This run uses the ASAP7 PDK with modified .lib files. The gates' delay, capacitance and power values were changed, so the results differ from those of the original ASAP7. The other PDK files (.lef, .gds, wire RC) are unchanged.

$ cat src/rtl/pc_seq_pkg.sv
// Shared types for the program-counter sequencer.
// Latency: n/a (types and constants only).
// Backpressure: n/a.
//   seq_state_e : sequencer FSM encoding
//   PC_W_DEF    : default program-counter width
package pc_seq_pkg;

  typedef enum logic [1:0] {
    IDLE  = 2'd0,
    FETCH = 2'd1,
    EXEC  = 2'd2,
    HALT  = 2'd3
  } seq_state_e;

  localparam int PC_W_DEF = 6;

endpackage

$ cat src/rtl/pc_next_mux.sv
// Next-PC selector: halt > call > ret > taken branch > pc+1.
// Latency: combinational, zero cycles.
// Backpressure: none; the caller decides when the result is committed.
// Ports:
//   pc       in   PC_W  current program counter
//   halt     in   1     hold the PC (halting after this instruction)
//   call     in   1     jump to br_tgt (link written by the caller)
//   ret      in   1     return to link
//   br_taken in   1     jump to br_tgt
//   br_tgt   in   PC_W  branch/call target
//   link     in   PC_W  saved return address
//   pc_next  out  PC_W  selected next program counter
module pc_next_mux
  import pc_seq_pkg::*;
#(
  parameter int PC_W = PC_W_DEF
) (
  input  logic [PC_W-1:0] pc,
  input  logic            halt,
  input  logic            call,
  input  logic            ret,
  input  logic            br_taken,
  input  logic [PC_W-1:0] br_tgt,
  input  logic [PC_W-1:0] link,
  output logic [PC_W-1:0] pc_next
);

  localparam logic [PC_W-1:0] PC_ONE = {{(PC_W-1){1'b0}}, 1'b1};

  // Increment wraps naturally at 2**PC_W; no overflow flag is wanted.
  logic [PC_W-1:0] pc_inc;
  assign pc_inc = pc + PC_ONE;

  always_comb begin
    pc_next = pc_inc;
    if (halt) begin
      pc_next = pc;
    end else if (call) begin
      pc_next = br_tgt;
    end else if (ret) begin
      pc_next = link;
    end else if (br_taken) begin
      pc_next = br_tgt;
    end
  end

endmodule

$ cat src/rtl/pc_sequencer.sv
// Fetch/execute sequencer owning the CPU program counter; imem request in FETCH, waits for datapath in EXEC.
// Latency: fetch takes >=1 cycle (ack may arrive with the request); PC commits on the EXEC exit edge.
// Backpressure: imem_req_o held until imem_ack_i; stall_i blocks EXEC completion while high.
// Optional feature macro: PC_SEQ_LINK_EN adds call_i/ret_i and a one-entry link register.
// Ports:
//   clk          in   1     clock, posedge
//   rst          in   1     asynchronous, active-low reset
//   run_i        in   1     start pulse, honoured in IDLE or HALT
//   imem_req_o   out  1     fetch request (FETCH state)
//   imem_addr_o  out  PC_W  fetch address (= pc_o)
//   imem_ack_i   in   1     instruction available this cycle
//   instr_vld_o  out  1     one-cycle pulse in the first EXEC cycle
//   exec_done_i  in   1     datapath finished current instruction
//   stall_i      in   1     hazard; overrides exec_done_i
//   br_taken_i   in   1     take branch (qualified by exec_done_i)
//   br_tgt_i     in   PC_W  branch/call target
//   halt_i       in   1     halt after this instruction (qualified by exec_done_i)
//   call_i       in   1     (PC_SEQ_LINK_EN) call: link<=pc+1, pc<=br_tgt_i
//   ret_i        in   1     (PC_SEQ_LINK_EN) return: pc<=link
//   pc_o         out  PC_W  current program counter
//   halted_o     out  1     high in HALT
module pc_sequencer
  import pc_seq_pkg::*;
#(
  parameter int              PC_W      = PC_W_DEF,
  parameter logic [PC_W-1:0] RESET_VEC = '0
) (
  input  logic            clk,
  input  logic            rst,
  input  logic            run_i,
  output logic            imem_req_o,
  output logic [PC_W-1:0] imem_addr_o,
  input  logic            imem_ack_i,
  output logic            instr_vld_o,
  input  logic            exec_done_i,
  input  logic            stall_i,
  input  logic            br_taken_i,
  input  logic [PC_W-1:0] br_tgt_i,
  input  logic            halt_i,
`ifdef PC_SEQ_LINK_EN
  input  logic            call_i,
  input  logic            ret_i,
`endif
  output logic [PC_W-1:0] pc_o,
  output logic            halted_o
);

  seq_state_e      state;
  seq_state_e      state_nxt;
  logic [PC_W-1:0] pc_q;
  logic [PC_W-1:0] pc_next;
  logic            vld_q;
  logic            call;
  logic            ret;
  logic [PC_W-1:0] link;

  // An instruction retires only when done is seen with no hazard; a stalled
  // done is simply re-sampled next cycle, so the datapath must hold it.
  logic exec_fire;
  assign exec_fire = (state == EXEC) && exec_done_i && !stall_i;

  // run_i is meaningful only while parked; ignored in FETCH/EXEC.
  logic start;
  assign start = run_i && ((state == IDLE) || (state == HALT));

`ifdef PC_SEQ_LINK_EN
  localparam logic [PC_W-1:0] PC_ONE = {{(PC_W-1){1'b0}}, 1'b1};

  logic [PC_W-1:0] link_q;

  assign call = call_i;
  assign ret  = ret_i;
  assign link = link_q;

  // A call that coincides with halt is dropped entirely, link included.
  always_ff @(posedge clk or negedge rst) begin
    if (!rst) begin
      link_q <= RESET_VEC;
    end else if (exec_fire && call_i && !halt_i) begin
      link_q <= pc_q + PC_ONE;
    end
  end
`else
  assign call = 1'b0;
  assign ret  = 1'b0;
  assign link = RESET_VEC;
`endif

  pc_next_mux #(
    .PC_W (PC_W)
  ) u_next_mux (
    .pc       (pc_q),
    .halt     (halt_i),
    .call     (call),
    .ret      (ret),
    .br_taken (br_taken_i),
    .br_tgt   (br_tgt_i),
    .link     (link),
    .pc_next  (pc_next)
  );

  // State register. Reset is asynchronous so a mid-fetch request drops at once.
  always_ff @(posedge clk or negedge rst) begin
    if (!rst) begin
      state <= IDLE;
    end else begin
      state <= state_nxt;
    end
  end

  // Next-state logic.
  always_comb begin
    state_nxt = state;
    case (state)
      IDLE: begin
        if (run_i) state_nxt = FETCH;
      end
      FETCH: begin
        if (imem_ack_i) state_nxt = EXEC;
      end
      EXEC: begin
        if (exec_fire) state_nxt = halt_i ? HALT : FETCH;
      end
      HALT: begin
        if (run_i) state_nxt = FETCH;
      end
      default: state_nxt = IDLE;
    endcase
  end

  // Output logic. imem_req_o is decoded straight from the state register so
  // it is glitch-free and falls with the asynchronous reset.
  always_comb begin
    imem_req_o  = 1'b0;
    halted_o    = 1'b0;
    case (state)
      FETCH:   imem_req_o = 1'b1;
      HALT:    halted_o   = 1'b1;
      default: begin
        imem_req_o = 1'b0;
        halted_o   = 1'b0;
      end
    endcase
  end

  assign imem_addr_o = pc_q;
  assign pc_o        = pc_q;
  assign instr_vld_o = vld_q;

  // PC moves only on (re)start or when an instruction retires.
  always_ff @(posedge clk or negedge rst) begin
    if (!rst) begin
      pc_q <= RESET_VEC;
    end else if (start) begin
      pc_q <= RESET_VEC;
    end else if (exec_fire) begin
      pc_q <= pc_next;
    end
  end

  // Registered FETCH->EXEC transition gives exactly one pulse, aligned with
  // the first EXEC cycle.
  always_ff @(posedge clk or negedge rst) begin
    if (!rst) begin
      vld_q <= 1'b0;
    end else begin
      vld_q <= (state == FETCH) && imem_ack_i;
    end
  end

endmodule

$ cat config.mk
export PLATFORM = asap7
export DESIGN_NAME = pc_sequencer
export DESIGN_NICKNAME = d
export VERILOG_FILES = /design/src/rtl/pc_seq_pkg.sv /design/src/rtl/pc_next_mux.sv /design/src/rtl/pc_sequencer.sv
export SDC_FILE = /design/constraint.sdc
export NUM_CORES = 1
export LEC_CHECK = 0
export ABC_AREA = 1
export BC_NLDM_LIB_FILES = /design/modified/asap7sc7p5t_AO_RVT_FF_nldm_211120.lib /design/modified/asap7sc7p5t_INVBUF_RVT_FF_nldm_220122.lib /design/modified/asap7sc7p5t_OA_RVT_FF_nldm_211120.lib /design/modified/asap7sc7p5t_SIMPLE_RVT_FF_nldm_211120.lib /design/modified/asap7sc7p5t_SEQ_RVT_FF_nldm_220123.lib
export BUFFER_PORTS_ARGS = -buffer_cell BUFx3_ASAP7_75t_R
export CORE_MARGIN = 1.5
export CORE_UTILIZATION = 45
export CORNER = BC
export CTS_CLUSTER_DIAMETER = 25
export DETAILED_ROUTE_END_ITERATION = 8
export HOLD_SLACK_MARGIN = 8.0
export PLACE_DENSITY = 0.77
export SETUP_SLACK_MARGIN = 30.0
export SYNTH_ARGS = -nofsm -noshare
export SYNTH_HDL_FRONTEND = slang
export SYNTH_SLANG_ARGS = --single-unit
$ cat constraint.sdc
# times in ps, capacitances in fF
create_clock -name clk -period 120 [get_ports clk]
set_input_delay 24 -clock clk [delete_from_list [all_inputs] [get_ports clk]]
set_output_delay 24 -clock clk [all_outputs]
set_load 2 [all_outputs]
$ cat asap7_excerpts/config.mk
# Some lines of asap7/config.mk
# A value set with ?= is a default, which the design's own settings replace.
export DONT_USE_CELLS          = *x1p*_ASAP7* *xp*_ASAP7*
export DONT_USE_CELLS          += SDF* ICG*
export IO_PLACER_H             ?= M4
export IO_PLACER_V             ?= M5
export PLACE_DENSITY ?= 0.60
export MIN_ROUTING_LAYER       ?= M2
export MIN_CLK_ROUTING_LAYER   ?= M4
export MAX_ROUTING_LAYER       ?= M7
$ cat asap7_excerpts/tech.lef
# Some lines of asap7/lef/asap7_tech_1x_201209.lef
LAYER M2
  TYPE ROUTING ;
  DIRECTION HORIZONTAL ;
  WIDTH 0.018 ;
  PITCH 0.045 0.036 ;
END M2
LAYER M3
  TYPE ROUTING ;
  DIRECTION VERTICAL ;
  PITCH 0.036 ;
  WIDTH 0.018 ;
END M3
LAYER M4
  TYPE ROUTING ;
  DIRECTION HORIZONTAL ;
  PITCH 0.048 ;
  WIDTH 0.024 ;
END M4
LAYER M5
  TYPE ROUTING ;
  DIRECTION VERTICAL ;
  PITCH 0.048 ;
  WIDTH 0.024 ;
END M5
LAYER M6
  TYPE ROUTING ;
  DIRECTION HORIZONTAL ;
  PITCH 0.064 ;
  WIDTH 0.032 ;
END M6
LAYER M7
  TYPE ROUTING ;
  DIRECTION VERTICAL ;
  PITCH 0.064 ;
  WIDTH 0.032 ;
  TYPE ROUTING ;
  DIRECTION VERTICAL ;
END M7
# Some lines of asap7/lef/asap7sc7p5t_28_R_1x_220121a.lef
SITE asap7sc7p5t
  CLASS CORE ;
  SIZE 0.054 BY 0.270 ;
END asap7sc7p5t
$ cat asap7_excerpts/setRC.tcl
# Some lines of asap7/setRC.tcl
# Resistance in kohm and capacitance in fF, per um of wire. Final timing uses extracted values instead.
set_layer_rc -layer M2 -resistance 4.62311E-02 -capacitance 1.84542E-01
set_layer_rc -layer M3 -resistance 3.63251E-02 -capacitance 1.53955E-01
set_layer_rc -layer M4 -resistance 2.03083E-02 -capacitance 1.89434E-01
set_layer_rc -layer M5 -resistance 1.93005E-02 -capacitance 1.71593E-01
set_layer_rc -layer M6 -resistance 1.18619E-02 -capacitance 1.76146E-01
set_layer_rc -layer M7 -resistance 1.25311E-02 -capacitance 1.47030E-01
set_wire_rc -signal -resistance 3.23151E-02 -capacitance 1.73323E-01
set_wire_rc -clock -resistance 5.13971E-02 -capacitance 1.44549E-01
$ cat asap7_excerpts/modified/cells.lib
/* modified .lib: these are not the original PDK's values */
/* Excerpt of the modified library that the flow read. Cells: for some kinds of gate, the type with
   the most total area after synthesis of run 1. Some cells of the worst setup path after synthesis
   of run 1 are included. Some of that path's arcs have their delay table, with only the index
   points near the path's slews and loads. Where several tables fit an arc's edges, the slowest sets
   its delay; tables that set no delay on this path are left out. Further tables are examples, with
   their first few index points only. Units and nominal conditions, the same in each file, are given
   once. Other cells, attributes and tables are omitted. */
/* /design/modified/asap7sc7p5t_AO_RVT_FF_nldm_211120.lib (modified) */
library (asap7sc7p5t_AO_RVT_FF_nldm_211120) {
  delay_model : table_lookup;
  capacitive_load_unit (1,ff);
  leakage_power_unit : "1pW";
  time_unit : "1ps";
  voltage_unit : "1V";
  input_threshold_pct_fall : 50;
  input_threshold_pct_rise : 50;
  nom_voltage : 0.77;
  output_threshold_pct_fall : 50;
  output_threshold_pct_rise : 50;
  slew_lower_threshold_pct_fall : 10;
  slew_lower_threshold_pct_rise : 10;
  slew_upper_threshold_pct_fall : 90;
  slew_upper_threshold_pct_rise : 90;
  lu_table_template (delay_template_7x7_x1) {
    variable_1 : input_net_transition;
    variable_2 : total_output_net_capacitance;
  }
  power_lut_template (power_template_7x7_x1) {
    variable_1 : input_transition_time;
    variable_2 : total_output_net_capacitance;
  }
  cell (AO21x1_ASAP7_75t_R) {
    area : 0.08748;
    leakage_power () {
      value : 63.1516;
    }
    pin (Y) {
      direction : output;
      function : "(A1 * A2) + (B)";
      max_capacitance : 46.08;
      timing () {
        related_pin : "A1";
        timing_sense : positive_unate;
        timing_type : combinational;
        cell_rise (delay_template_7x7_x1) {
          index_1 ("5, 10");
          index_2 ("0.72, 1.44, 2.88");
          values ( \
            "9.22912, 10.9317, 13.9813", \
            "9.88627, 11.5916, 14.6372" \
          );
        }
      }
      internal_power () {
        related_pin : "B";
        when : "(!A1 * !A2)";
        rise_power (power_template_7x7_x1) {
          index_1 ("5, 10, 20");
          index_2 ("0.72, 1.44, 2.88");
          values ( \
            "0.156949, 0.164333, 0.170736", \
            "0.149413, 0.155489, 0.162117", \
            "0.145001, 0.150508, 0.157508" \
          );
        }
      }
    }
    pin (A1) {
      direction : input;
      capacitance : 0.706809;
    }
    pin (A2) {
      direction : input;
      capacitance : 0.722957;
    }
    pin (B) {
      direction : input;
      capacitance : 0.723288;
    }
  }
}
/* /design/modified/asap7sc7p5t_INVBUF_RVT_FF_nldm_220122.lib (modified) */
library (asap7sc7p5t_INVBUF_RVT_FF_nldm_211120) {
  lu_table_template (delay_template_7x7_x1) {
    variable_1 : input_net_transition;
    variable_2 : total_output_net_capacitance;
  }
  cell (BUFx2_ASAP7_75t_R) {
    area : 0.0729;
    leakage_power () {
      value : 56.5361;
    }
    pin (Y) {
      direction : output;
      function : "A";
      max_capacitance : 92.16;
      timing () {
        related_pin : "A";
        timing_sense : positive_unate;
        timing_type : combinational;
        cell_rise (delay_template_7x7_x1) {
          index_1 ("5, 10");
          index_2 ("1.44, 2.88, 5.76");
          values ( \
            "8.46978, 9.99623, 12.703", \
            "9.4875, 11.0101, 13.7184" \
          );
        }
      }
    }
    pin (A) {
      direction : input;
      capacitance : 0.675139;
    }
  }
  cell (INVx1_ASAP7_75t_R) {
    area : 0.04374;
    leakage_power () {
      value : 20.5482;
    }
    pin (Y) {
      direction : output;
      function : "!A";
      max_capacitance : 46.08;
    }
    pin (A) {
      direction : input;
      capacitance : 0.622182;
    }
  }
  cell (INVx3_ASAP7_75t_R) {
    area : 0.0729;
    pin (Y) {
      direction : output;
      function : "!A";
      max_capacitance : 92.16;
      timing () {
        related_pin : "A";
        timing_sense : negative_unate;
        timing_type : combinational;
        cell_rise (delay_template_7x7_x1) {
          index_1 ("20, 40, 80");
          index_2 ("1.44, 2.88");
          values ( \
            "7.15053, 9.37601", \
            "9.47643, 12.5344", \
            "12.7971, 16.8305" \
          );
        }
      }
    }
    pin (A) {
      direction : input;
      capacitance : 1.7831;
    }
  }
}
/* /design/modified/asap7sc7p5t_OA_RVT_FF_nldm_211120.lib (modified) */
library (asap7sc7p5t_OA_RVT_FF_nldm_211120) {
  lu_table_template (delay_template_7x7_x1) {
    variable_1 : input_net_transition;
    variable_2 : total_output_net_capacitance;
  }
  cell (OA21x2_ASAP7_75t_R) {
    area : 0.10206;
    pin (Y) {
      direction : output;
      function : "(A1 * B) + (A2 * B)";
      max_capacitance : 92.16;
      timing () {
        related_pin : "B";
        timing_sense : positive_unate;
        timing_type : combinational;
        when : "(A1 * !A2)";
        cell_rise (delay_template_7x7_x1) {
          index_1 ("5, 10, 20");
          index_2 ("1.44, 2.88");
          values ( \
            "18.1671, 21.0241", \
            "19.1953, 22.0506", \
            "21.2034, 24.0546" \
          );
        }
      }
    }
    pin (A1) {
      direction : input;
      capacitance : 0.581256;
    }
    pin (A2) {
      direction : input;
      capacitance : 0.609581;
    }
    pin (B) {
      direction : input;
      capacitance : 0.598142;
    }
  }
  cell (OAI21x1_ASAP7_75t_R) {
    area : 0.11664;
    leakage_power () {
      value : 54.9448;
    }
    pin (Y) {
      direction : output;
      function : "(!A1 * !A2) + (!B)";
      max_capacitance : 46.08;
    }
    pin (A1) {
      direction : input;
      capacitance : 1.16486;
    }
    pin (A2) {
      direction : input;
      capacitance : 1.01418;
    }
    pin (B) {
      direction : input;
      capacitance : 1.29616;
    }
  }
}
/* /design/modified/asap7sc7p5t_SIMPLE_RVT_FF_nldm_211120.lib (modified) */
library (asap7sc7p5t_SIMPLE_RVT_FF_nldm_250407) {
  lu_table_template (delay_template_7x7) {
    variable_1 : input_net_transition;
    variable_2 : total_output_net_capacitance;
  }
  power_lut_template (power_template_7x7) {
    variable_1 : input_transition_time;
    variable_2 : total_output_net_capacitance;
  }
  cell (AND2x2_ASAP7_75t_R) {
    area : 0.08748;
    cell_leakage_power : 99.6146;
    leakage_power () {
      value : 99.6146;
    }
    pin (Y) {
      direction : output;
      function : "(A * B)";
      max_capacitance : 92.16;
      internal_power () {
        related_pin : "B";
        rise_power (power_template_7x7) {
          index_1 ("5, 10");
          index_2 ("1.44, 2.88");
          values ( \
            "0.513952, 0.531115", \
            "0.50618, 0.521182" \
          );
        }
      }
    }
    pin (A) {
      direction : input;
      capacitance : 0.605114;
    }
    pin (B) {
      direction : input;
      capacitance : 0.617402;
    }
  }
  cell (AND2x4_ASAP7_75t_R) {
    area : 0.1458;
    pin (Y) {
      direction : output;
      function : "(A * B)";
      max_capacitance : 184.32;
      timing () {
        related_pin : "A";
        timing_sense : positive_unate;
        timing_type : combinational;
        cell_rise (delay_template_7x7) {
          index_1 ("10, 20, 40");
          index_2 ("5.76, 11.52");
          values ( \
            "11.4613, 14.2658", \
            "12.5769, 15.4016", \
            "14.1867, 17.0546" \
          );
        }
      }
      timing () {
        related_pin : "B";
        timing_sense : positive_unate;
        timing_type : combinational;
        cell_rise (delay_template_7x7) {
          index_1 ("10, 20");
          index_2 ("2.88, 5.76");
          values ( \
            "10.0791, 11.699", \
            "11.7549, 13.3843" \
          );
        }
      }
    }
    pin (A) {
      direction : input;
      capacitance : 1.20727;
    }
    pin (B) {
      direction : input;
      capacitance : 1.16341;
    }
  }
  cell (NAND2x1_ASAP7_75t_R) {
    area : 0.08748;
    cell_leakage_power : 67.9112;
    leakage_power () {
      value : 67.9112;
    }
    pin (Y) {
      direction : output;
      function : "(!A) + (!B)";
      max_capacitance : 46.08;
    }
    pin (A) {
      direction : input;
      capacitance : 1.1653;
    }
    pin (B) {
      direction : input;
      capacitance : 1.16699;
    }
  }
  cell (NAND2x2_ASAP7_75t_R) {
    area : 0.1458;
    pin (Y) {
      direction : output;
      function : "(!A) + (!B)";
      max_capacitance : 92.16;
      timing () {
        related_pin : "B";
        timing_sense : negative_unate;
        timing_type : combinational;
        cell_rise (delay_template_7x7) {
          index_1 ("5, 10");
          index_2 ("1.44, 2.88, 5.76");
          values ( \
            "5.962, 7.93594, 11.6871", \
            "7.44759, 9.43939, 13.2084" \
          );
        }
      }
    }
    pin (A) {
      direction : input;
      capacitance : 2.26702;
    }
    pin (B) {
      direction : input;
      capacitance : 2.3995;
    }
  }
  cell (NOR2x1_ASAP7_75t_R) {
    area : 0.08748;
    cell_leakage_power : 45.4142;
    leakage_power () {
      value : 45.4142;
    }
    pin (Y) {
      direction : output;
      function : "(!A * !B)";
      max_capacitance : 46.08;
      timing () {
        related_pin : "A";
        timing_sense : negative_unate;
        timing_type : combinational;
        cell_rise (delay_template_7x7) {
          index_1 ("5, 10");
          index_2 ("0.72, 1.44, 2.88");
          values ( \
            "8.51189, 10.8817, 15.5169", \
            "10.0408, 12.4863, 17.1446" \
          );
        }
      }
    }
    pin (A) {
      direction : input;
      capacitance : 0.958707;
    }
    pin (B) {
      direction : input;
      capacitance : 0.971687;
    }
  }
  cell (TIEHIx1_ASAP7_75t_R) {
    area : 0.04374;
    cell_leakage_power : 0.985924;
    leakage_power () {
      value : 0.985924;
    }
    pin (H) {
      direction : output;
      function : "1";
    }
  }
  cell (XOR2x2_ASAP7_75t_R) {
    area : 0.16038;
    cell_leakage_power : 132.485;
    leakage_power () {
      value : 132.485;
    }
    pin (Y) {
      direction : output;
      function : "(A * !B) + (!A * B)";
      max_capacitance : 92.16;
      timing () {
        related_pin : "A";
        timing_sense : non_unate;
        timing_type : combinational;
        cell_rise (delay_template_7x7) {
          index_1 ("5, 10");
          index_2 ("1.44, 2.88, 5.76");
          values ( \
            "18.7767, 20.8782, 24.4554", \
            "19.9694, 22.0742, 25.6508" \
          );
        }
      }
    }
    pin (A) {
      direction : input;
      capacitance : 1.32445;
    }
    pin (B) {
      direction : input;
      capacitance : 1.43871;
    }
  }
}
/* /design/modified/asap7sc7p5t_SEQ_RVT_FF_nldm_220123.lib (modified) */
library (asap7sc7p5t_SEQ_RVT_FF_nldm_220123) {
  lu_table_template (delay_template_7x7) {
    variable_1 : input_net_transition;
    variable_2 : total_output_net_capacitance;
  }
  power_lut_template (passive_power_template_7x1) {
    variable_1 : input_transition_time;
  }
  cell (DFFASRHQNx1_ASAP7_75t_R) {
    area : 0.37908;
    leakage_power () {
      value : 148.723;
    }
    pin (QN) {
      direction : output;
      function : "IQN";
      max_capacitance : 46.08;
      timing () {
        related_pin : "CLK";
        timing_sense : non_unate;
        timing_type : rising_edge;
        cell_fall (delay_template_7x7) {
          index_1 ("5, 10");
          index_2 ("1.44, 2.88, 5.76, 11.52");
          values ( \
            "38.0143, 43.9512, 53.0065, 67.6102", \
            "39.4592, 45.3968, 54.4494, 69.0525" \
          );
        }
      }
    }
    pin (CLK) {
      direction : input;
      capacitance : 0.538373;
      internal_power () {
        when : "(!D * !RESETN * !SETN * !QN)";
        rise_power (passive_power_template_7x1) {
          index_1 ("5, 10");
          values ( \
            "0.491715, 0.4846" \
          );
        }
      }
    }
    pin (D) {
      direction : input;
      capacitance : 0.667069;
    }
    pin (RESETN) {
      direction : input;
      capacitance : 0.859113;
    }
    pin (SETN) {
      direction : input;
      capacitance : 1.24597;
    }
    ff (IQN,IQNN) {
      clear : "!SETN";
      clocked_on : "CLK";
      next_state : "!D";
      preset : "!RESETN";
    }
  }
}
The following results are with the modified .lib, not the original.
Yosys cells after proc, flatten, opt, wreduce, memory -nomap -nowiden
Cells that the tools add are included.
{"block": "totals", "out_inout_bits": 15, "regBits": 9, "input_bits": 14, "wordCells": 33}
{"block": "classes", "n_addsub": 1, "muxes": 11, "n_eq_ne": 7, "reduce_logical": 11}
{"op": "two-way mux 6 bit", "count": 4}
{"op": "two-way mux 2 bit", "count": 4}
{"op": "adder 6 x 1 -> 6 bit (second input constant)", "count": 1}
{"op": "one-hot mux 2 bit (3 select lines)", "count": 1}
{"op": "equality test 2 bit (second input constant)", "count": 2}
{"op": "logical AND 1 bit", "count": 4}
{"op": "inequality test 2 x 1 -> 1 bit (second input constant)", "count": 2}
{"op": "inequality test 2 bit (second input constant)", "count": 2}
{"op": "AND reduction 3 bit", "count": 1}
{"op": "equality test 2 x 1 -> 1 bit (second input constant)", "count": 1}
{"op": "zero test 2 bit", "count": 1}
{"op": "two-way mux 1 bit", "count": 2}
{"op": "AND reduction 2 bit", "count": 1}
{"op": "nonzero test 2 bit", "count": 1}
{"op": "OR reduction 2 bit", "count": 1}
{"op": "zero test 1 bit", "count": 1}
{"op": "logical OR 1 bit", "count": 1}

Depth between registers and ports, before layout
Gate-level depths: netlist of run 1.
{"block": "depth", "ltp_word": 5, "depth_mapped": 7, "mapped_depth_nobuf": 7}

By module
A second synthesis of run 1 with hierarchy kept.
{"block": "hier_totals", "cells_unflattened": 116, "area_unflattened_um2": 13.647}
{"mod": "pc_sequencer", "n_inst": 1, "cells_each": 59, "area_per_inst_um2": 7.669}
{"mod": "pc_next_mux", "n_inst": 1, "cells_each": 57, "area_per_inst_um2": 5.978}

Worst setup path after synthesis of run 1
No wires, ideal clock.
{"block": "synth_path", "path_kind": "register to register", "from": "reg state[1]", "to": "reg state[1]", "setup_slack_ps": -9.9, "path_stages_with_launch": 7, "n_path_buf": 0, "t_arrival_ps": 116.1, "path_cell_list": "DFFASRHQNx1 > INVx3 > AND2x4 > INVx3 > NAND2x2 > AND2x4 > OA21x2"}
{"block": "synth_between", "elab_chain_len": 5, "elab_cells_between_ends": 12, "cone_classes": "6 x eq/ne; 1 x mux; 5 x reduce/logical"}
{"element": "from (decl)", "line_no": "pc_sequencer.sv:48", "source": "seq_state_e state;"}
{"element": "from (signal assigned)", "line_no": "pc_sequencer.sv:107", "source": "state <= state_nxt;"}
{"element": "equality test 2 bit", "line_no": "pc_sequencer.sv:60, pc_sequencer.sv:114"}
{"element": "logical AND 1 bit (2 in a row)", "line_no": "pc_sequencer.sv:60", "source": "assign exec_fire = (state == EXEC) && exec_done_i && !stall_i;"}
{"element": "inequality test 2 bit (no source line)"}
{"element": "AND reduction 3 bit (no source line)"}
Parallel ways exist; a longest one is shown, timed or not.
A chain may end at the register's enable or synchronous reset.

Final worst setup path of run 1
{"block": "layout_path", "from": "reg state[0]", "to": "reg state[1]"}
The elaborated chain is that of the path after synthesis.

The excerpt's cells in the synthesized netlist of run 1
{"cell_type": "DFFASRHQNx1", "count": 9, "area_um2": 3.412}
{"cell_type": "AO21x1", "count": 10, "area_um2": 0.875}
{"cell_type": "AND2x2", "count": 6, "area_um2": 0.525}
{"cell_type": "BUFx2", "count": 6, "area_um2": 0.437}
{"cell_type": "NOR2x1", "count": 5, "area_um2": 0.437}
{"cell_type": "INVx1", "count": 9, "area_um2": 0.394}
{"cell_type": "NAND2x1", "count": 4, "area_um2": 0.350}
{"cell_type": "OAI21x1", "count": 3, "area_um2": 0.350}
{"cell_type": "AND2x4", "count": 2, "area_um2": 0.292}
{"cell_type": "INVx3", "count": 4, "area_um2": 0.292}
{"cell_type": "NAND2x2", "count": 2, "area_um2": 0.292}
{"cell_type": "XOR2x2", "count": 1, "area_um2": 0.160}
{"cell_type": "OA21x2", "count": 1, "area_um2": 0.102}
{"cell_type": "TIEHIx1", "count": 1, "area_um2": 0.044}
{"cell_type": "types not in the excerpt (9)", "count": 21, "area_um2": 2.289}
{"cell_type": "total", "count": 84, "area_um2": 10.250}

Slew, load and delay along the worst setup path after synthesis of run 1
No wires, ideal clock.
{"block": "synth_path_start", "path_kind": "register to register", "launch_clk_at_ps": 0.0}
{"cell_type": "DFFASRHQNx1", "arc": "CLK->QN", "edges": "rise->fall", "input_slew_ps": 0.0, "fanout": 5, "load_cap_fF": 5.43, "cell_delay_ps": 50.5, "t_out_ps": 50.5}
{"cell_type": "INVx3", "arc": "A->Y", "edges": "fall->rise", "input_slew_ps": 36.6, "fanout": 3, "load_cap_fF": 2.50, "cell_delay_ps": 11.2, "t_out_ps": 61.7}
{"cell_type": "AND2x4", "arc": "A->Y", "edges": "rise->rise", "input_slew_ps": 13.4, "fanout": 4, "load_cap_fF": 6.06, "cell_delay_ps": 12.0, "t_out_ps": 73.7}
{"cell_type": "INVx3", "arc": "A->Y", "edges": "rise->fall", "input_slew_ps": 8.9, "fanout": 1, "load_cap_fF": 2.40, "cell_delay_ps": 5.6, "t_out_ps": 79.4}
{"cell_type": "NAND2x2", "arc": "B->Y", "edges": "fall->rise", "input_slew_ps": 6.4, "fanout": 3, "load_cap_fF": 2.51, "cell_delay_ps": 7.8, "t_out_ps": 87.2}
{"cell_type": "AND2x4", "arc": "B->Y", "edges": "rise->rise", "input_slew_ps": 14.2, "fanout": 6, "load_cap_fF": 4.66, "cell_delay_ps": 11.8, "t_out_ps": 99.0}
{"cell_type": "OA21x2", "arc": "B->Y", "edges": "rise->rise", "input_slew_ps": 7.2, "fanout": 1, "load_cap_fF": 0.67, "cell_delay_ps": 17.1, "t_out_ps": 116.1}
{"block": "synth_path_end", "t_arrival_ps": 116.1, "t_required_ps": 106.2, "setup_slack_ps": -9.9}

The following results are with the modified .lib, not the original.
==> results.tsv, run 1 <==
stage	metric	value	unit
synth	syn_inst	84	
cells_and_area	fin_nets	155	
detailed_routing	drt_drc_violations_left	0	
sta	skew	0.660	ps
clocking	cts_max_level	1	
worst_setup_path	critPathMaxFanout	6	
synth	yosysMostFrequentCell	AO21x1	
cells_and_area	final_area	16.6	µm²
synth	synth-async-reset-ratio	100	%
synth	netlist.area_leader.share	33.3	%
floorplan	start_util	47.0	%
worst_setup_path	required	127	ps
worst_setup_path	critPathLaunchType	flip-flop	
clocking	cts_tree	done	
sta	fin_crit	124	ps
synth	ys.flop_type	DFFASRHQNx1	
sta	finalCritPeriodShare	103	%
worst_setup_path	r2r_cells	6	
power	totalPowerFinal	827	µW
synth	synth_area_leaders	DFFASRHQNx1 (33%), AO21x1 (8.5%), AOI21x1 (8.0%)	
global_routing	grt_pass1_wl	371	µm
sta	grt_setup_unrepaired	true	
global_routing	overflow	0	
cells_and_area	multi_input_area	5.35	µm²
detailed_routing	viasPerCell	4.98	
worst_setup_path	reg2reg_from	state[0]$_DFFE_PN0P_	
cells_and_area	layout-drive-gt1-share	55.7	%
flow_run	maxCapViolCount	0	
cells_and_area	num_antenna_cells	0	
clocking	clk_path_buf_depth	2	
cells_and_area	area_growth	62.3	%
power	peakVddDrop	24.0	mV
clocking	insertion_delay	19	ps
power	seqPwrFrac	24.5	%
worst_setup_path	r2r_setup_slack	-4	ps
clocking	clock-root-buffer	BUFx2	
sta	setup_viol	5	
power	power_density	49700	nW/µm²
power	combPwrFrac	65.0	%
synth	synth_commonest_cells	AO21x1 (10), DFFASRHQNx1 (9), INVx1 (9)	
sta	tightestPinTransition	39.1	ps
worst_setup_path	cp.arrival	131	ps
synth	ys_ff_latch	9	
power	power.internal	539	µW
power	swShare	34.8	%
detailed_routing	drt_wl_total	222	µm
clocking	numClockSinks	9	
power	p_clk_share	10.5	%
floorplan	coreArea	21.8	µm²
worst_setup_path	r2r_end	state[1]$_DFFE_PN0P_	
hold_path	hold_class	input port to async pin	
synth	ys_seq_area_share	33.3	%
synth	synth_area_per_cell	0.122	µm²
outcome	violations	negative setup slack	
sta	fmax	8070	MHz
place	place.port_buffers	28	
sta	hold_violations	0	
cells_and_area	n_fill_cell	113	
detailed_routing	firstDrtPassIters	2	
cells_and_area	regArea	3.41	µm²
worst_setup_path	path_class	flip-flop to flip-flop	
place	place_area	14.4	µm²
outcome	status	finished, violations left	
clocking	cts_made_buffers	3	
synth	yosysTopAreaCell	DFFASRHQNx1	
clocking	path_clk_slew	9	ps
floorplan	dieWidth	7.77	µm
global_routing	track_usage	4.85	%
global_routing	grt_max_degree	10	
synth	netlist_area	10.3	µm²
synth	yosysWarnings	1	
power	p_sw	288	µW
floorplan	die_y	7.77	µm
place	hpwlAfterDp	182	µm
floorplan	num_rows	17	
detailed_routing	dr_total_vias	866	
detailed_routing	wl_per_cell	1.28	µm
floorplan	die-area	60.4	µm²
global_routing	grt_pass1_vias	835	
detailed_routing	initialDrtViolationCount	19	
sta	drv_slew	0	
detailed_routing	ant_nets	0	
sta	slew_headroom	87.8	%
place	place_congestion	0.477	
power	p_leak	0.00868	µW
synth	yosysUniqueCellTypes	23	
worst_setup_path	cp-end-kind	flip-flop	
floorplan	ios	29	
sta	worst_slack	-3.86	ps
[how the worst max path moves through the flow]
| stage | end | slack, ps | start |
|---|---|---|---|
| detailed placement | state[1]$_DFFE_PN0P_ | -3 | state[0]$_DFFE_PN0P_ |
| finish | state[1]$_DFFE_PN0P_ | -4 | state[0]$_DFFE_PN0P_ |
| global route | state[1]$_DFFE_PN0P_ | -6 | state[0]$_DFFE_PN0P_ |
| global placement | state[1]$_DFFE_PN0P_ | -1 | state[0]$_DFFE_PN0P_ |
| CTS | state[1]$_DFFE_PN0P_ | -3 | state[0]$_DFFE_PN0P_ |
| floorplan | state[1]$_DFFE_PN0P_ | -9 | state[1]$_DFFE_PN0P_ |
[what timing repair did]
item | in CTS | in global routing
hold endpoints to repair | 10 | 0
resized for setup | 18 | 0
endpoints found under the setup margin | 23 | 23
setup buffers | 7 | 3
hold buffers | 3 | 0
pin swaps | 2 | 2
cloned | 0 | 0
[sequential cells by signal (all words and copies together) (netlist names)]
name,count
state,2
imem_addr_o,6
instr_vld_o,1
[worst max-delay path, stage by stage (launching register included)]
cell and delay, ps:
DFFASRHQNx1 45, BUFx3 12, AND2x4 11, INVx4 5, NAND2x2 8, AND2x4 12
OA21x2 17
[power by group through the flow]
stage	Sequential [µW]	Clock [µW]	Combinational, µW
final	202	86.9	538
after floorplan	222	0	264
after global placement	204	0	429
after global routing	203	91.8	558
after detailed placement	205	0	432
after CTS	202	86.4	522
[cell usage in the layout (no fill, tap or decap), types with 3 or more instances in the layout]
master        n
AND2x4        3
OAI21x1       3
BUFx3        36
AND2x2        5
AO21x1       10
NOR2x1        4
INVx2         3
TIEHIx1       9
INVx3         3
INVx1         8
BUFx6f       13
DFFASRHQNx1   9
INVx4         3
BUFx2         6
AND3x1        4
AOI21x1       7
NAND2x1       4
[through the flow]
stage	std cells	setup TNS [ps]	hold slack (ps)	setup slack [ps]	util (%)
floorplan	92	-30.5	8.11	-9.06	-
finish	174	-7.78	12.7	-3.86	76.3
global route	174	-27.0	12.3	-6.41	76.3
detailed placement	157	-2.65	20.4	-2.65	65.9
CTS	171	-5.75	13.1	-3.02	75.1
global placement	157	-1.10	20.4	-1.10	65.9
[metal layers]
| layer | track usage, % | wire [µm] | share of wire [%] |
|---|---|---|---|
| M2 | 9.38 | 77 | 35 |
| M3 | 9.59 | 105 | 47 |
| M4 | 1.87 | 21 | 9.5 |
| M5 | 2.82 | 17 | 7.7 |
| M6 | 0 | 0 | 0 |
| M7 | 0 | 0 | 0 |
[area by class of cell]
type,count,share of cell area [%]
multi-input cells,50,32.2
repair buffers,52,31.6
flip-flops and latches,9,20.5
well taps,34,5.96
inverters,16,5.78
tie cells,9,2.37
clock buffers,3,1.31
clock inverters,1,0.263
[logic make-up (layout without fill, tap and decap cells)]
family,count (synthesis),in the layout,synth area share [%]
buf+inv,24,72,15.2
compound gates,23,23,23.5
simple gates,26,26,26.0
other cells,1,9,0.427
xor+xnor,1,1,1.56
flops,9,9,33.3
No activity file was read; power rests on OpenSTA's default activity.
==> inputs of run 2 (changes only) <==
--- a/config.mk
+++ b/config.mk
@@ -14,7 +14,7 @@
 export CTS_CLUSTER_DIAMETER = 25
 export DETAILED_ROUTE_END_ITERATION = 8
 export HOLD_SLACK_MARGIN = 8.0
-export PLACE_DENSITY = 0.77
+export PLACE_DENSITY_LB_ADDON = 0.08
 export SETUP_SLACK_MARGIN = 30.0
 export SYNTH_ARGS = -nofsm -noshare
 export SYNTH_HDL_FRONTEND = slang
==> constraint.sdc (replaced) <==
# times in ps, capacitances in fF
create_clock -name clk -period 120 [get_ports clk]
set_input_delay 30 -clock clk [delete_from_list [all_inputs] [get_ports clk]]
set_output_delay 30 -clock clk [all_outputs]
set_load 2 [all_outputs]
The following results are with the modified .lib, not the original.
==> run 2 against run 1 <==
  * The run still ends with negative setup slack unresolved
  * Design area fell by 1.1%
  * Power fell by 0.75%
  * Clock power rose by 0.5%
  * Non-clock buffer count did not move
  * Via count rose by 1.4%
  * Sequential power fell by 2%
  * Critical path depth rose by 1
  * Sequential share of layout area rose by 0.24 points
  * Die area did not move
  * First-iteration DRC count fell by 37%
  * Combinational power barely moved
  * Critical path type unchanged
  * Critical endpoint unchanged
==> results.tsv, run 2 (synthesis gave the netlist of run 1 again) <==
stage	metric	value	unit	change
worst_setup_path	slowest_stage	DFFASRHQNx1		unchanged
worst_setup_path	path_class	flip-flop to flip-flop		unchanged
sta	finalCritPeriodShare	104	%	was 103%
detailed_routing	wl_m2	85	µm	was 77 µm
clocking	cts_made_buffers	3		unchanged
floorplan	start_util	47.0	%	unchanged
worst_setup_path	critPathLaunchType	flip-flop		unchanged
place	place.port_buffers	28		unchanged
worst_setup_path	crit_chain	BUFx3 > INVx4 > AND2x4 > INVx4 > NAND2x2 > AND2x4 > OA21x2		was BUFx3 > AND2x4 > INVx4 > NAND2x2 > AND2x4 > OA21x2
hold_path	hold_class	input port to async pin		unchanged
outcome	violations	negative setup slack		unchanged
cells_and_area	final_cell_mix	BUFx3 (40), BUFx6f (11), AO21x1 (10)		was BUFx3 (36), BUFx6f (13), AO21x1 (10)
clocking	insertion_delay	19	ps	about the same
cells_and_area	final_util	75.4	%	was 76.3%
clocking	numClockSinks	9		unchanged
sta	skew	1.35	ps	was 0.660 ps
detailed_routing	firstDrtPassIters	2		unchanged
detailed_routing	viasPerCell	5.05		was 4.98
place	hpwlAfterDp	178	µm	was 182 µm
worst_setup_path	r2r_cells	7		was 6
cells_and_area	fin_nets	155		unchanged
sta	setup_viol	6		was 5
detailed_routing	wl_per_cell	1.28	µm	about the same
floorplan	num_rows	17		unchanged
floorplan	die-area	60.4	µm²	unchanged
place	place_area	14.4	µm²	unchanged
flow_run	maxCapViolCount	0		unchanged
clocking	cts_tree	done		unchanged
detailed_routing	drt_wl_total	223	µm	was 222 µm
clocking	clock-root-buffer	BUFx2		unchanged
global_routing	grt_pass1_wl	371	µm	unchanged
clocking	path_clk_slew	10	ps	was 9 ps
sta	drv_slew	0		unchanged
clocking	clk_path_buf_depth	2		unchanged
worst_setup_path	cp-startpoint	state[1]$_DFFE_PN0P_		was state[0]$_DFFE_PN0P_
worst_setup_path	critPathMaxStageDelay	42	ps	was 45 ps
cells_and_area	final_common_cell	BUFx3		unchanged
worst_setup_path	critPathMaxFanout	6		unchanged
global_routing	grt_pass1_vias	934		was 835
sta	slew_headroom	88.0	%	was 87.8%
floorplan	die_y	7.77	µm	unchanged
detailed_routing	dr_total_vias	878		was 866
place	place_congestion	0.486		was 0.477
power	power_density	49900	nW/µm²	was 49,700 nW/µm²
worst_setup_path	cp.arrival	133	ps	was 131 ps
global_routing	overflow	0		unchanged
sta	tightestPinTransition	38.4	ps	was 39.1 ps
global_routing	track_usage	4.86	%	was 4.85%
detailed_routing	ant_nets	0		unchanged
sta	grt_setup_unrepaired	true		unchanged
floorplan	ios	29		unchanged
sta	hold_violations	0		unchanged
clocking	cts_max_level	1		unchanged
sta	fmax	7980	MHz	was 8070 MHz
cells_and_area	area_growth	60.5	%	was 62.3%
power	peakVddDrop	21.3	mV	was 24.0 mV
detailed_routing	routed.top_layer	M5		unchanged
detailed_routing	initialDrtViolationCount	12		was 19
cells_and_area	layout-drive-gt1-share	55.0	%	was 55.7%
power	p_leak	0.00841	µW	was 0.00868 µW
outcome	status	finished, violations left		unchanged
floorplan	coreArea	21.8	µm²	unchanged
detailed_routing	wl_m4	19	µm	was 21 µm
sta	worst_slack	-5.37	ps	was -3.86 ps
worst_setup_path	reg2reg_from	state[1]$_DFFE_PN0P_		was state[0]$_DFFE_PN0P_
sta	hold_slack	9.38	ps	was 12.7 ps
cells_and_area	largest_reg_flops	6		unchanged
worst_setup_path	r2r_setup_slack	-5	ps	was -4 ps
detailed_routing	drt_drc_violations_left	0		unchanged
worst_setup_path	required	127	ps	about the same
detailed_routing	m3_length	101	µm	was 105 µm
global_routing	grt_max_degree	10		unchanged
cells_and_area	n_fill_cell	120		was 113
worst_setup_path	cp-end-kind	flip-flop		unchanged
cells_and_area	final_area	16.4	µm²	was 16.6 µm²
sta	fin_crit	125	ps	was 124 ps
floorplan	dieWidth	7.77	µm	unchanged
cells_and_area	num_antenna_cells	0		unchanged
run 2: cell types whose count changed in the layout (fill, tap and decap cells not counted):
cell,before,now
BUFx6f,13,11
AND2x4,3,2
BUFx3,36,40
INVx3,3,2
INVx4,3,4
BUFx2,6,4
NOR2x1,4,5
NOR2x2,1,0
AND2x2,5,6
run 2: worst paths after layout:
| kind | end |
|---|---|
| worst max-delay path | state[1]$_DFFE_PN0P_ |
| worst max register to register | state[1]$_DFFE_PN0P_ |
| worst min-delay path | imem_addr_o[5]$_DFFE_PN0P_ |
| max in group asynchronous | state[0]$_DFFE_PN0P_ |
| min in group clk | instr_vld_o$_DFF_PN0_ |
| worst min register to register | instr_vld_o$_DFF_PN0_ |
run 2: layout make-up:
cell class	instances	area, µm²	area share, %
clock buffers	3	0.219	1.33
clock inverters	1	0.0437	0.266
inverters	16	0.977	5.94
multi-input cells	50	5.23	31.8
flip-flops and latches	9	3.41	20.7
well taps	34	0.991	6.03
tie cells	9	0.394	2.39
repair buffers	52	5.18	31.5
run 2: timing repair:
item / 4_1_cts / 5_1_grt
setup endpoints to repair: 23 / 23
pin swaps: 4 / 3
gates resized for setup: 13 / 2
endpoints found under the hold margin: 9 / 0
hold buffers: 1 / 0
setup buffers: 11 / 1
run 2: per-stage QoR:
| stage | TNS [ps] | setup slack [ps] | instances | power [µW] |
|---|---|---|---|---|
| floorplan | -30.5 | -9.06 | 92 | 488 |
| global placement | 0 | 0.615 | 157 | 624 |
| detailed placement | -1.63 | -1.63 | 157 | 626 |
| CTS | -11.5 | -4.24 | 173 | 807 |
| global route | -43.8 | -8.41 | 174 | 845 |
| finish | -16.8 | -5.37 | 174 | 821 |
run 2: critical path: cells and delay by family (launching register included):
kind,cells,cell delay [ps]
compound gates,1,18
buf+inv,3,22
flops,1,42
simple gates,3,30
run 2: routing by layer:
layer,GRT usage [%],vias up
M7,0,-
M6,0,0
M5,2.75,0
M4,2.22,19
M3,9.23,49
M2,9.68,449
M1,-,361
run 2: power by group:
group	total [µW]	leakage [µW]	switching (µW)	internal (µW)
registers	198	0.000740	16.4	181
clock network	87.3	0.0000951	44.0	43.3
logic	536	0.00757	223	313
==> inputs of run 3 (changes only) <==
--- a/config.mk
+++ b/config.mk
@@ -16,6 +16,7 @@
 export HOLD_SLACK_MARGIN = 8.0
 export PLACE_DENSITY_LB_ADDON = 0.08
 export SETUP_SLACK_MARGIN = 30.0
+export SKIP_CTS_REPAIR_TIMING = 1
 export SYNTH_ARGS = -nofsm -noshare
 export SYNTH_HDL_FRONTEND = slang
 export SYNTH_SLANG_ARGS = --single-unit
The following results are with the modified .lib, not the original.
==> run 3 against run 2 <==
  * The run still ends with negative setup slack unresolved
  * Clock skew shrank 0.19 ps
  * Critical path depth shrank 4
  * Sequential cell count is the same
  * Design area shrank 0.44%
  * Clock-buffer cell count is the same
  * Sequential power is essentially flat
  * Largest power group unchanged
  * Register-to-register slack is essentially flat
  * Core utilization shrank 0.33 points
  * Largest cell class unchanged
  * Via count shrank 2.2%
  * Highest routed layer unchanged
  * Wire length shrank 1.3%
  * Worst hold slack gained 0.56 ps
==> results.tsv, run 3 (synthesis gave the netlist of run 1 again) <==
stage	metric	value	unit	change
sta	fmax	7910	MHz	was 7980 MHz
power	p_leak	0.00854	µW	was 0.00841 µW
sta	finalCritPeriodShare	105	%	was 104%
detailed_routing	wl_per_cell	1.29	µm	was 1.28 µm
floorplan	ios	29		unchanged
detailed_routing	firstDrtPassIters	2		unchanged
floorplan	coreArea	21.8	µm²	unchanged
global_routing	grt_pass1_vias	859		was 934
detailed_routing	ant_nets	0		unchanged
clocking	cts_tree	done		unchanged
worst_setup_path	required	90	ps	was 127 ps
worst_setup_path	reg2reg_from	state[1]$_DFFE_PN0P_		unchanged
place	hpwlAfterDp	178	µm	unchanged
floorplan	start_util	47.0	%	unchanged
worst_setup_path	critPathMaxFanout	4		was 6
clocking	insertion_delay	19	ps	about the same
global_routing	grt_max_degree	10		unchanged
worst_setup_path	crit_buf_inv	2		was 3
detailed_routing	drt_drc_violations_left	0		unchanged
cells_and_area	final_cell_mix	BUFx3 (36), BUFx6f (11), AO21x1 (9), DFFASRHQNx1 (9), TIEHIx1 (9)		was BUFx3 (40), BUFx6f (11), AO21x1 (10)
worst_setup_path	cp.arrival	96	ps	was 133 ps
clocking	cts_made_buffers	3		unchanged
worst_setup_path	slowest_stage	DFFASRHQNx1		unchanged
sta	tightestPinTransition	38.2	ps	was 38.4 ps
worst_setup_path	critPathMaxStageDelay	45	ps	was 42 ps
power	totalPowerFinal	815	µW	was 821 µW
sta	setup_viol	4		was 6
floorplan	die_y	7.77	µm	unchanged
cells_and_area	largest_reg_flops	6		unchanged
global_routing	grt_pass1_wl	341	µm	was 371 µm
floorplan	num_rows	17		unchanged
global_routing	track_usage	4.49	%	was 4.86%
detailed_routing	dr_total_vias	859		was 878
worst_setup_path	cp-end-kind	primary output		was flip-flop
clocking	path_clk_slew	9	ps	was 10 ps
worst_setup_path	critPathLaunchType	flip-flop		unchanged
global_routing	overflow	0		unchanged
clocking	numClockSinks	9		unchanged
detailed_routing	m3_length	102	µm	was 101 µm
clocking	cts_max_level	1		unchanged
worst_setup_path	crit_chain	BUFx3 > AND2x4 > BUFx6f		was BUFx3 > INVx4 > AND2x4 > INVx4 > NAND2x2 > AND2x4 > OA21x2
floorplan	die-area	60.4	µm²	unchanged
power	power_density	49800	nW/µm²	was 49,900 nW/µm²
clocking	clk_path_buf_depth	2		unchanged
cells_and_area	fin_nets	151		was 155
sta	hold_violations	0		unchanged
worst_setup_path	r2r_cells	6		was 7
detailed_routing	initialDrtViolationCount	11		was 12
worst_setup_path	path_class	flip-flop to primary output		was flip-flop to flip-flop
cells_and_area	layout-drive-gt1-share	58.8	%	was 55.0%
power	peakVddDrop	19.5	mV	was 21.3 mV
sta	drv_slew	0		unchanged
sta	fin_crit	126	ps	was 125 ps
sta	worst_slack	-6.43	ps	was -5.37 ps
sta	grt_setup_unrepaired	true		unchanged
flow_run	maxCapViolCount	0		unchanged
place	place.port_buffers	28		unchanged
floorplan	dieWidth	7.77	µm	unchanged
cells_and_area	num_antenna_cells	0		unchanged
worst_setup_path	r2r_end	state[0]$_DFFE_PN0P_		was state[1]$_DFFE_PN0P_
outcome	violations	negative setup slack		unchanged
clocking	clock-root-buffer	BUFx2		unchanged
worst_setup_path	path_delay_family	flip-flops		unchanged
detailed_routing	wl_m2	85	µm	unchanged
place	place_congestion	0.486		unchanged
outcome	status	finished, violations left		unchanged
worst_setup_path	r2r_setup_slack	-5	ps	about the same
sta	skew	1.15	ps	was 1.35 ps
cells_and_area	final_util	75.1	%	was 75.4%
cells_and_area	n_fill_cell	112		was 120
detailed_routing	drt_wl_total	220	µm	was 223 µm
cells_and_area	final_common_cell	BUFx3		unchanged
cells_and_area	area_growth	59.7	%	was 60.5%
hold_path	hold_class	input port to async pin		unchanged
detailed_routing	wl_m4	18	µm	was 19 µm
detailed_routing	viasPerCell	5.05		about the same
sta	slew_headroom	88.1	%	was 88.0%
[run 3: cell types whose count changed in the layout (fill, tap and decap cells not counted), sizes merged]
cell | before | now
BUF | 55 | 51
[run 3: worst max path at each step]
stage | to | slack [ps] | startpoint | cells past startpoint
final | imem_req_o | -6 | state[1]$_DFFE_PN0P_ | 3
after CTS | imem_req_o | -9 | state[1]$_DFFE_PN0P_ | 3
after detailed placement | state[1]$_DFFE_PN0P_ | -2 | state[1]$_DFFE_PN0P_ | 6
after global routing | halted_o | -9 | state[1]$_DFFE_PN0P_ | 3
after global placement | state[1]$_DFFE_PN0P_ | 0.6 | state[1]$_DFFE_PN0P_ | 6
after floorplan | state[1]$_DFFE_PN0P_ | -9 | state[1]$_DFFE_PN0P_ | 6
[run 3: cell type report]
type	instances	area, µm²	share of cell area [%]
multi-input combinational	50	5.53	33.7
timing repair buffer	48	4.83	29.5
sequential	9	3.41	20.8
tap	34	0.991	6.06
inverter	16	0.962	5.88
tie	9	0.394	2.40
clock buffer	3	0.219	1.34
clock inverter	1	0.0437	0.267
[run 3: stage by stage]
step | setup TNS (ps) | area, µm² | setup WS, ps | std cells | hold WS [ps]
after floorplan | -30.5 | 10.7 | -9.06 | 92 | 14.1
after global placement | 0 | 14.4 | 0.615 | 157 | 26.6
after detailed placement | -1.63 | 14.4 | -1.63 | 157 | 26.5
after CTS | -18.2 | 14.6 | -8.99 | 161 | 2.49
after global routing | -43.5 | 16.4 | -8.71 | 170 | 9.56
final | -22.6 | 16.4 | -6.43 | 170 | 9.94
[run 3: where the power goes]
part	total (µW)	internal, µW	leakage [µW]	switching (µW)
Combinational	528	299	0.00770	229
Clock	86.6	43.3	0.0000951	43.3
Sequential	200	181	0.000740	18.4
Total	815	524	0.00854	290
[run 3: metal layers]
metal | up-vias | global-route usage [%] | part of all wire (%)
M1 | 353 | - | -
M2 | 443 | 9.12 | 39
M3 | 45 | 8.07 | 46
M4 | 18 | 2.15 | 8.2
M5 | 0 | 2.82 | 5.9
M6 | 0 | 0 | 0
M7 | - | 0 | 0
